===== config.mk =====
export PLATFORM = asap7
export DESIGN_NAME = mesh_router_xy
export DESIGN_NICKNAME = d
export VERILOG_FILES = /design/src/rtl/mesh_router_xy_pkg.sv /design/src/rtl/mesh_router_xy_in_fifo.sv /design/src/rtl/mesh_router_xy.sv
export SDC_FILE = /design/constraint.sdc
export NUM_CORES = 2
export LEC_CHECK = 0
export BUFFER_PORTS_ARGS = -buffer_cell BUFx2_ASAP7_75t_R
export CORE_ASPECT_RATIO = 0.8
export CORE_UTILIZATION = 45
export CORNER = WC
export CTS_CLUSTER_SIZE = 8
export DETAILED_ROUTE_END_ITERATION = 16
export REMOVE_ABC_BUFFERS = 1
export SLEW_MARGIN = 20
export SYNTH_ARGS = -nofsm -noshare
export SYNTH_HDL_FRONTEND = slang
export SYNTH_SLANG_ARGS = --single-unit
export TNS_END_PERCENT = 1

===== constraint.sdc =====
# times in ps, capacitances in fF
create_clock -name clk -period 2780 [get_ports clk]
set_input_delay 278 -clock clk [delete_from_list [all_inputs] [get_ports clk]]
set_output_delay 278 -clock clk [all_outputs]
set_load 2 [all_outputs]

===== src/rtl/mesh_router_xy_pkg.sv =====
// Shared types for the XY mesh router: packet/address layout, port indices, round-robin helper.
package mesh_router_xy_pkg;

  localparam int MESH_DIMENSION = 5;
  localparam int NUM_PORTS      = 5;
  localparam int COORD_W        = 4;

  typedef enum logic [2:0] {
    PORT_LOCAL = 3'd0,
    PORT_NORTH = 3'd1,
    PORT_SOUTH = 3'd2,
    PORT_EAST  = 3'd3,
    PORT_WEST  = 3'd4
  } port_e;

  typedef struct packed {
    logic [COORD_W-1:0] x;
    logic [COORD_W-1:0] y;
    logic [COORD_W-1:0] z;
  } addr_t;

  typedef struct packed {
    logic [7:0]  ctrl;
    addr_t       addr;
    logic [31:0] data;
  } pkt_t;

  // Next port index in the cyclic order 0..NUM_PORTS-1.
  function automatic logic [2:0] rr_next(input logic [2:0] p);
    return (p == 3'(NUM_PORTS - 1)) ? 3'd0 : p + 3'd1;
  endfunction

endpackage


===== src/rtl/mesh_router_xy_in_fifo.sv =====
// Per-input packet FIFO of the mesh router; full/empty derive from a registered occupancy count.
module router_in_fifo
  import mesh_router_xy_pkg::*;
#(
  parameter int DEPTH = 4
) (
  input  logic clk,
  input  logic rst_n,
  input  logic push,
  input  pkt_t pkt,
  input  logic pop,
  output pkt_t head,
  output logic empty,
  output logic full
);

  localparam int AW = $clog2(DEPTH);
  localparam logic [AW:0] DEPTH_C = (AW + 1)'(DEPTH);

  pkt_t          mem_q [DEPTH];
  logic [AW-1:0] wr_ptr_q, wr_ptr_d;
  logic [AW-1:0] rd_ptr_q, rd_ptr_d;
  logic [AW:0]   count_q, count_d;
  logic          do_push, do_pop;

  assign empty = (count_q == '0);
  assign full  = (count_q == DEPTH_C);
  assign head  = mem_q[rd_ptr_q];

  always_comb begin
    do_push  = push && !full;
    do_pop   = pop && !empty;
    wr_ptr_d = do_push ? wr_ptr_q + 1'b1 : wr_ptr_q;
    rd_ptr_d = do_pop ? rd_ptr_q + 1'b1 : rd_ptr_q;
    count_d  = count_q;
    case ({do_push, do_pop})
      2'b10:   count_d = count_q + 1'b1;
      2'b01:   count_d = count_q - 1'b1;
      default: count_d = count_q;
    endcase
  end

  always_ff @(posedge clk or negedge rst_n) begin
    if (!rst_n) begin
      wr_ptr_q <= '0;
      rd_ptr_q <= '0;
      count_q  <= '0;
    end else begin
      wr_ptr_q <= wr_ptr_d;
      rd_ptr_q <= rd_ptr_d;
      count_q  <= count_d;
    end
  end

  // Storage needs no reset: an empty FIFO never exposes its head downstream.
  always_ff @(posedge clk) begin
    if (do_push) mem_q[wr_ptr_q] <= pkt;
  end

endmodule


===== src/rtl/mesh_router_xy.sv =====
// 5-port XY dimension-order mesh router tile: input FIFOs, per-output round-robin, output register.
// Optional per-port forward / drop statistics under MESH_ROUTER_STATS_EN.
module mesh_router_xy
  import mesh_router_xy_pkg::*;
#(
  parameter int MESH_DIM   = MESH_DIMENSION,
  parameter int MY_X       = 0,
  parameter int MY_Y       = 0,
  parameter int FIFO_DEPTH = 4
) (
  input  logic                          clk,
  input  logic                          rst_n,
  input  logic [NUM_PORTS-1:0]          in_valid,
  output logic [NUM_PORTS-1:0]          in_ready,
  input  pkt_t [NUM_PORTS-1:0]          in_pkt,
  output logic [NUM_PORTS-1:0]          out_valid,
  input  logic [NUM_PORTS-1:0]          out_ready,
  output pkt_t [NUM_PORTS-1:0]          out_pkt,
`ifdef MESH_ROUTER_STATS_EN
  output logic [NUM_PORTS-1:0][15:0]    stat_fwd_cnt,
  output logic [7:0]                    stat_drop_cnt,
`endif
  output logic                          err_bad_addr
);

  localparam logic [COORD_W:0]   DIM_C = (COORD_W + 1)'(MESH_DIM);
  localparam logic [COORD_W-1:0] X_C   = COORD_W'(MY_X);
  localparam logic [COORD_W-1:0] Y_C   = COORD_W'(MY_Y);

  pkt_t [NUM_PORTS-1:0]      head;
  logic [NUM_PORTS-1:0]      empty, full, pop, bad;
  port_e                     route [NUM_PORTS];

  logic [NUM_PORTS-1:0]      out_valid_q, out_valid_d;
  pkt_t [NUM_PORTS-1:0]      out_pkt_q, out_pkt_d;
  logic [NUM_PORTS-1:0][2:0] rr_ptr_q, rr_ptr_d;
  logic                      err_q, err_d;

  logic                      found;
  logic [2:0]                win, idx;

  // Both handshakes transfer on a rising edge where valid && ready; valid/data hold until then.
  assign in_ready     = ~full;
  assign out_valid    = out_valid_q;
  assign out_pkt      = out_pkt_q;
  assign err_bad_addr = err_q;

  for (genvar i = 0; i < NUM_PORTS; i++) begin : g_fifo
    router_in_fifo #(.DEPTH(FIFO_DEPTH)) u_fifo (
      .clk   (clk),
      .rst_n (rst_n),
      .push  (in_valid[i] && in_ready[i]),
      .pkt   (in_pkt[i]),
      .pop   (pop[i]),
      .head  (head[i]),
      .empty (empty[i]),
      .full  (full[i])
    );
  end

  always_comb begin
    bad = '0;
    for (int i = 0; i < NUM_PORTS; i++) begin
      route[i] = PORT_LOCAL;
      bad[i]   = !empty[i] && (({1'b0, head[i].addr.x} >= DIM_C) ||
                               ({1'b0, head[i].addr.y} >= DIM_C));
      if (head[i].addr.x > X_C)      route[i] = PORT_EAST;
      else if (head[i].addr.x < X_C) route[i] = PORT_WEST;
      else if (head[i].addr.y > Y_C) route[i] = PORT_NORTH;
      else if (head[i].addr.y < Y_C) route[i] = PORT_SOUTH;
      else                           route[i] = PORT_LOCAL;
    end
  end

  // Each head routes to exactly one output, so no input can be popped twice in a cycle.
  always_comb begin
    pop         = bad;
    out_valid_d = out_valid_q;
    out_pkt_d   = out_pkt_q;
    rr_ptr_d    = rr_ptr_q;
    err_d       = err_q | (|bad);
    found       = 1'b0;
    win         = '0;
    idx         = '0;
    for (int o = 0; o < NUM_PORTS; o++) begin
      found = 1'b0;
      win   = '0;
      idx   = rr_ptr_q[o];
      for (int k = 0; k < NUM_PORTS; k++) begin
        if (!found && !empty[idx] && !bad[idx] && (route[idx] == port_e'(o))) begin
          found = 1'b1;
          win   = idx;
        end
        idx = rr_next(idx);
      end
      if (!out_valid_q[o] || out_ready[o]) begin
        if (found) begin
          out_valid_d[o] = 1'b1;
          out_pkt_d[o]   = head[win];
          pop[win]       = 1'b1;
          rr_ptr_d[o]    = rr_next(win);
        end else begin
          out_valid_d[o] = 1'b0;
        end
      end
    end
  end

  always_ff @(posedge clk or negedge rst_n) begin
    if (!rst_n) begin
      out_valid_q <= '0;
      out_pkt_q   <= '0;
      rr_ptr_q    <= '0;
      err_q       <= 1'b0;
    end else begin
      out_valid_q <= out_valid_d;
      out_pkt_q   <= out_pkt_d;
      rr_ptr_q    <= rr_ptr_d;
      err_q       <= err_d;
    end
  end

`ifdef MESH_ROUTER_STATS_EN
  logic [NUM_PORTS-1:0][15:0] fwd_cnt_q, fwd_cnt_d;
  logic [7:0]                 drop_cnt_q, drop_cnt_d;
  logic [2:0]                 drop_now;
  logic [8:0]                 drop_sum;

  assign stat_fwd_cnt  = fwd_cnt_q;
  assign stat_drop_cnt = drop_cnt_q;

  always_comb begin
    fwd_cnt_d = fwd_cnt_q;
    drop_now  = '0;
    for (int o = 0; o < NUM_PORTS; o++) begin
      if (out_valid_q[o] && out_ready[o] && (fwd_cnt_q[o] != 16'hFFFF))
        fwd_cnt_d[o] = fwd_cnt_q[o] + 16'd1;
    end
    for (int i = 0; i < NUM_PORTS; i++) drop_now = drop_now + {2'b00, bad[i]};
    drop_sum   = {1'b0, drop_cnt_q} + {6'b0, drop_now};
    drop_cnt_d = drop_sum[8] ? 8'hFF : drop_sum[7:0];
  end

  always_ff @(posedge clk or negedge rst_n) begin
    if (!rst_n) begin
      fwd_cnt_q  <= '0;
      drop_cnt_q <= '0;
    end else begin
      fwd_cnt_q  <= fwd_cnt_d;
      drop_cnt_q <= drop_cnt_d;
    end
  end
`endif

endmodule


---- After elaboration in Yosys (flattened, before gate mapping) ----
Memory sizes are Yosys's and may differ from the RTL's.
Cells that the tools add are included.
cells by class
  add/subtract/negate cells ............... 45
  magnitude comparators ................... 80
  equality and inequality tests ........... 60
  muxes and demuxes ....................... 310
  bitwise operators ....................... 32
  reductions and logical operators ........ 211
operators by type and width
  operator                                                                              count
  52-bit binary-select mux with 3-bit select                                            5
  3-bit two-way mux                                                                     102
  52-bit two-way mux                                                                    5
  3-bit binary-select mux with 3-bit select                                             25
  1-bit binary-select mux with 3-bit select                                             50
  3-bit by 4-bit < comparator with 1-bit output (second input constant)                 30
  3-bit == test (second input constant)                                                 35
  4-bit greater-or-equal comparator (second input constant)                             25
  1-bit two-way mux                                                                     100
  3-bit NOT with 4-bit output                                                           25
  1-bit logical AND                                                                     95
  3-bit by 1-bit adder with 3-bit output (second input constant)                        30
  1-bit zero test                                                                       85
  5-bit two-way mux                                                                     10
  4-bit by 3-bit greater-or-equal comparator with 1-bit output (second input constant)  10
  4-bit by 1-bit > comparator with 1-bit output (second input constant)                 10
  3-bit by 2-bit == test with 1-bit output (second input constant)                      10
  3-bit zero test                                                                       10
  3-bit case mux with 2 select lines                                                    5
  5-bit OR                                                                              5
  2-bit by 1-bit adder with 2-bit output (second input constant)                        10
  1-bit demux with 3-bit select                                                         5
  3-bit by 1-bit == test with 1-bit output (second input constant)                      5
  3-bit by 1-bit greater-or-equal comparator with 1-bit output (second input constant)  5
  10 further kinds                                                                      41
word-level totals
  register bits after elaboration ......... 316
  memory bits (writable) .................. 1040
  bits of input ports ..................... 272
  word-level logic and storage cells ...... 794
  memories ................................ 5
memories
  memory                  depth  width  rd ports  clocked after Yosys merged registers in  write ports  RTL line                      text
  g_fifo[0].u_fifo.mem_q  4      52     1         0                                        1            mesh_router_xy_in_fifo.sv:20  pkt_t mem_q [DEPTH];
  g_fifo[1].u_fifo.mem_q  4      52     1         0                                        1            mesh_router_xy_in_fifo.sv:20
  g_fifo[2].u_fifo.mem_q  4      52     1         0                                        1            mesh_router_xy_in_fifo.sv:20
  g_fifo[3].u_fifo.mem_q  4      52     1         0                                        1            mesh_router_xy_in_fifo.sv:20
  g_fifo[4].u_fifo.mem_q  4      52     1         0                                        1            mesh_router_xy_in_fifo.sv:20

---- Longest topological paths before layout ----
An unclocked memory read counts as a cell.
  word-level depth ........................ 52
  gate-level depth with buffers ........... 20
  mapped depth without buffers ............ 14

---- By module ----
Synthesis repeated with hierarchy kept, for this count alone.
unflattened totals
  cell total of the unflattened synthesis .. 7704
  area, all modules ....................... 960.064 um^2
modules (own cells, without submodules)
  module                                 instances  cells an instance  area each (um^2)
  router_in_fifo (g_fifo[0].u_fifo ...)  4          1124               142.957
  mesh_router_xy                         1          2085               245.396
  router_in_fifo (g_fifo[4].u_fifo)      1          1123               142.840

---- Worst setup path after synthesis ----
OpenSTA, ideal clock, no wires.
  kind .................................... flip-flop to flip-flop
  start ................................... reg g_fifo[3].u_fifo.rd_ptr_q[0]
  end ..................................... reg out_pkt_q, in the netlist out_pkt[54]
  arrival ................................. 978.5 ps
  path slack .............................. 1764.2 ps
  stages on the path, launching flop included .. 20
  buffers on the path ..................... 5
  period minus slack after synthesis ...... 1015.8 ps
  cells stage by stage .................... DFFASRHQNx1 > BUFx6f > BUFx4f > NAND2x1 > OA211x2 > OR4x1 > OR5x1 > BUFx2 > OA21x2 > AO32x1 > OR3x1 > OA211x2 > AO222x2 > AOI211x1 > BUFx3 > BUFx3 > NOR2x1 > OA21x2 > AO221x1 > AOI21x1
on the way
  word-level cells in the longest chain between the ends .. 32
  elaborated cells on any way between the ends .. 75
  classes of those cells .................. order compare (4); eq/ne (5); mux (39); reduce/logical (26); memory (1)
RTL lines
  item                                                                                                           RTL line                                    text
  start: declaration                                                                                             mesh_router_xy_in_fifo.sv:22                logic [AW-1:0] rd_ptr_q, rd_ptr_d;
  start signal: assignment                                                                                       mesh_router_xy_in_fifo.sv:50                rd_ptr_q <= rd_ptr_d;
  memory 4 x 52 bit (*)                                                                                          --
  4-bit by 1-bit > comparator with 1-bit output, or another cell as far along                                    mesh_router_xy.sv:69                        else if (head[i].addr.y > Y_C) route[i] = PORT_NORTH;
  1-bit two-way mux / 1-bit logical OR (equally long branches)                                                   mesh_router_xy.sv:69, mesh_router_xy.sv:65
  2-bit two-way mux / 1-bit logical AND (equally long branches)                                                  mesh_router_xy.sv:67, mesh_router_xy.sv:65
  3-bit binary-select mux with 3-bit select / 1-bit binary-select mux with 3-bit select (equally long branches)  mesh_router_xy.sv:90                        if (!found && !empty[idx] && !bad[idx] && (route[idx] == port_e'(o))) begin
  3-bit two-way mux (implied by the code) / 1-bit two-way mux (equally long branches)                            mesh_router_xy.sv:90
  3-bit two-way mux (implied by the code) / 1-bit zero test (equally long branches)                              mesh_router_xy.sv:90
  3-bit by 1-bit == test with 1-bit output / 1-bit logical AND (equally long branches)                           mesh_router_xy.sv:90
  [... 12 more ...]                                                                                              --
  1-bit zero test                                                                                                mesh_router_xy.sv:90
  1-bit logical AND (3 in series)                                                                                mesh_router_xy.sv:90
  1-bit two-way mux                                                                                              mesh_router_xy.sv:90
  1-bit zero test                                                                                                mesh_router_xy.sv:90
  1-bit logical AND (3 in series)                                                                                mesh_router_xy.sv:90
  3-bit two-way mux                                                                                              mesh_router_xy.sv:90
  52-bit binary-select mux with 3-bit select                                                                     mesh_router_xy.sv:99                        out_pkt_d[o] = head[win];
  52-bit two-way mux (implied by the code)                                                                       mesh_router_xy.sv:99
  end signal: assignment                                                                                         mesh_router_xy.sv:117                       out_pkt_q <= out_pkt_d;
  end: declaration                                                                                               mesh_router_xy.sv:35                        pkt_t [NUM_PORTS-1:0] out_pkt_q, out_pkt_d;
Every way passes the cells marked *; elsewhere a longest branch is shown, timed or not. The select of a mux whose other input is x is not followed.
A chain may end at the register's enable or synchronous reset.

---- Worst setup path in the final report ----
  start ................................... reg g_fifo[2].u_fifo.rd_ptr_q[1]
  end ..................................... reg out_pkt_q, in the netlist out_pkt[80]
on the way
  word-level cells in the longest chain between the ends .. 32
  elaborated cells on any way between the ends .. 75
  classes of those cells .................. order compare (4); eq/ne (5); mux (39); reduce/logical (26); memory (1)
RTL lines
  item                                                                                                           RTL line
  start: declaration                                                                                             mesh_router_xy_in_fifo.sv:22
  start signal: assignment                                                                                       mesh_router_xy_in_fifo.sv:50
  memory 4 x 52 bit (*)                                                                                          --
  4-bit by 1-bit > comparator with 1-bit output, or another cell as far along                                    mesh_router_xy.sv:69
  1-bit two-way mux / 1-bit logical OR (equally long branches)                                                   mesh_router_xy.sv:69, mesh_router_xy.sv:65
  2-bit two-way mux / 1-bit logical AND (equally long branches)                                                  mesh_router_xy.sv:67, mesh_router_xy.sv:65
  3-bit binary-select mux with 3-bit select / 1-bit binary-select mux with 3-bit select (equally long branches)  mesh_router_xy.sv:90
  3-bit two-way mux (implied by the code) / 1-bit two-way mux (equally long branches)                            mesh_router_xy.sv:90
  3-bit two-way mux (implied by the code) / 1-bit zero test (equally long branches)                              mesh_router_xy.sv:90
  3-bit by 1-bit == test with 1-bit output / 1-bit logical AND (equally long branches)                           mesh_router_xy.sv:90
  [... 12 more ...]                                                                                              --
  1-bit zero test                                                                                                mesh_router_xy.sv:90
  1-bit logical AND (3 in series)                                                                                mesh_router_xy.sv:90
  1-bit two-way mux                                                                                              mesh_router_xy.sv:90
  1-bit zero test                                                                                                mesh_router_xy.sv:90
  1-bit logical AND (3 in series)                                                                                mesh_router_xy.sv:90
  3-bit two-way mux                                                                                              mesh_router_xy.sv:90
  52-bit binary-select mux with 3-bit select                                                                     mesh_router_xy.sv:99
  52-bit two-way mux (implied by the code)                                                                       mesh_router_xy.sv:99
Marked as above.

==> impl_metrics.ini <==
[floorplan]
coreArea_sq_mm = 0.002060
die_height_um = 42.75
rows = 150
initial_utilization_pct = 45.34
boundaryPins = 543
floorplan.die.width_um = 52.94
fp.dieArea_sq_mm = 0.002263

[cts]
worst_skew_pair.late_latency_ps = 163
ctsRootBufferMaster = BUFx16f
cts-htree-levels = 4
cts_buffers = 173
max-clock-path-buffers = 3
post_cts_resized = 0
clock_sink_count = 1244
cts_setup_buffers = 0
tritoncts_clock_tree = done
cts.hold.buffers_added = 0
cts.clk_slew.worst_paths_ps = 16

[synthesis]
async_reset_ff_share_pct = 16.40
synth_area_leaders = DFFHQNx1, AO21x1, NOR2x1
synth.largest_area_cell = DFFHQNx1
synth_area_per_cell_sq_um = 0.1257
ys_types = 45
ys_seq_area_share_pct = 40.74
post-synth-top-area-fraction_pct = 32.46
synth_cells = 7431
yosysMostFrequentCell = AO21x1
ys_ff_latch = 1244
synth.cells.most_frequent = AO21x1, NOR2x1, DFFHQNx1
synth.cell_area_sq_um = 934.1
postSynth.topFlopCell = DFFHQNx1
ys.warnings.count = 1

[critical_path]
timing.critical_path.slowest_cell_delay_ps = 152
timing.critical_path.to_type = register
timing_worst_setup_path_type = register to register
cp_max_fo = 58
slowest_stage = BUFx2
worst_setup_path_start_kind = register
arrival_ps = 1755
cp_cell_sequence = BUFx5 > INVx2 > BUFx2 > OA211x2 > OR4x1 > OR4x1 > AO22x1 > OA21x2 > AO21x1 > AO222x2 > AOI211x1 > BUFx5 > BUFx2 > OR2x2 > OA211x2 > OR3x1 > AO22x1
cp.required_ps = 2894

[sta]
clock.fmax_ghz = 0.6093
slew_violations = 0
maxSlewHeadroom_pct = 16.46
least_margin_pin_slew_ps = 267.3
finalWorstSetupSlack_ps = 1139
share_of_the_cycle_needed_by_the_critical_path_after_routing_pct = 59.04
timing.final.crit_period_ps = 1641
rsz0062_at_grt = false
finalHoldViolations = 0
whs_ps = 87.93
finalSetupViolCount = 0
final.setup_skew_ps = 22.58

[cells_and_area]
seq_area_sq_um = 380.6
diodes = 0
fin_cells = 8297
area.growth.synth_to_final_pct = 11.57
fraction_of_layout_cells_with_a_size_suffix_above_1_pct = 27.18
num-fill-cells = 10370
area_of_all_placed_cells_without_fillers_sq_mm = 0.001042
total_area_of_multi_input_combinational_cells_sq_um = 479.2
design.final.nets = 8050

[placement]
hpwl_um = 18800
detailed_place.area_sq_um = 951.4
port_buffers = 434
post-place-ws_ps = 1237
finalWeightedCongestion = 0.6263
dp_cells = 8033

[status]
outcome = finished clean

[grt]
global_route_wire_length_before_repair_um = 38300
grt_pass1_vias = 58660
gr-total-overflow = 0
global_route.usage.total_pct = 13.98
grt_max_degree = 89

[route]
drtPass1Iterations = 6
dr_total_vias = 69670
route.antenna.remaining_nets = 0
drcViolationCount = 0
drt-initial-drc-count = 1953
routed_via_density = 8.397
wl_per_cell_um = 3.305
total_length_of_routed_wires_um = 27430

[worst_hold_path]
hold_path_class = register to register

[job]
drv.max_cap_violation_count = 0
## layout by cell type, fill, tap and decap left out, drive strengths merged, types with 106 or more instances in the layout
cell / count
DFFASRHQN: 204
OAI21: 181
TIEHI: 204
OA21: 157
BUF: 793
NOR2: 1083
AND2: 230
OA211: 519
INV: 526
OR2: 326
AO21: 1357
TIELO: 106
DFFHQN: 1040
OR3: 167
NAND2: 455
## metrics by stage
stage,utilization (%),TNS (ps)
final,50.59,0
after global routing,50.59,0
after CTS,50.32,0
after detailed placement,46.18,0
after global placement,46.17,0
after floorplan,-,-26955
## worst max-delay path: cells and delay by family, from the launching register on
kind            cells  cell delay, ps
compound gates      8             532
buf+inv             5             572
flops               1              78
simple gates        4             317
## cells by family after synthesis
logic type	synth area share, %
other	0.009365
and+or+nand+nor	22.82
buffers and inverters	7.951
xor gates and xnor gates	0.6524
DFF	40.74
AOI/OAI and AO/OA	27.83
## per-layer routing
metal | wire length [um] | GRT usage, % | vias to the layer above
M4 | 3968 | 6.852 | 854
M1 | - | - | 25390
M3 | 12050 | 25.58 | 5043
M6 | 5 | 0 | 4
M7 | 16 | 0.06539 | -
M2 | 9927 | 31.99 | 38360
M5 | 1457 | 4.778 | 21
## flip-flops by register name (all words and copies together) (netlist names)
signal and flops:
err_bad_addr 1, g_fifo.u_fifo.count_q 15, g_fifo.u_fifo.mem_q 1040, g_fifo.u_fifo.rd_ptr_q 10, g_fifo.u_fifo.wr_ptr_q 10, out_pkt 156
out_valid 3, rr_ptr_q 9
## layout make-up
cell class,instances,share of cell area [%]
multi-input cells,4963,45.98
flip-flops and latches,1244,36.52
clock buffers,229,7.711
repair buffers,564,4.545
inverters,522,2.210
tie cells,310,1.301
well taps,452,1.265
clock inverters,13,0.4659
## worst paths after layout
path | start | endpoint | slack [ps] | depth (start not counted)
setup / recovery | g_fifo[2].u_fifo.rd_ptr_q[1] | out_pkt[80] | 1139 | 17
hold / removal | out_pkt[198] | out_pkt[198] | 88 | 1
setup reg to reg | g_fifo[2].u_fifo.rd_ptr_q[1] | out_pkt[80] | 1139 | 17
hold reg to reg | out_pkt[198] | out_pkt[198] | 88 | 1
max in group asynchronous | rst_n | out_pkt[171] | 2256 | 4
min in group asynchronous | rst_n | out_pkt[195] | 130 | 1
Power is not shown: default switching activity piles up to over one toggle a cycle in this logic, so the estimate is an artifact.
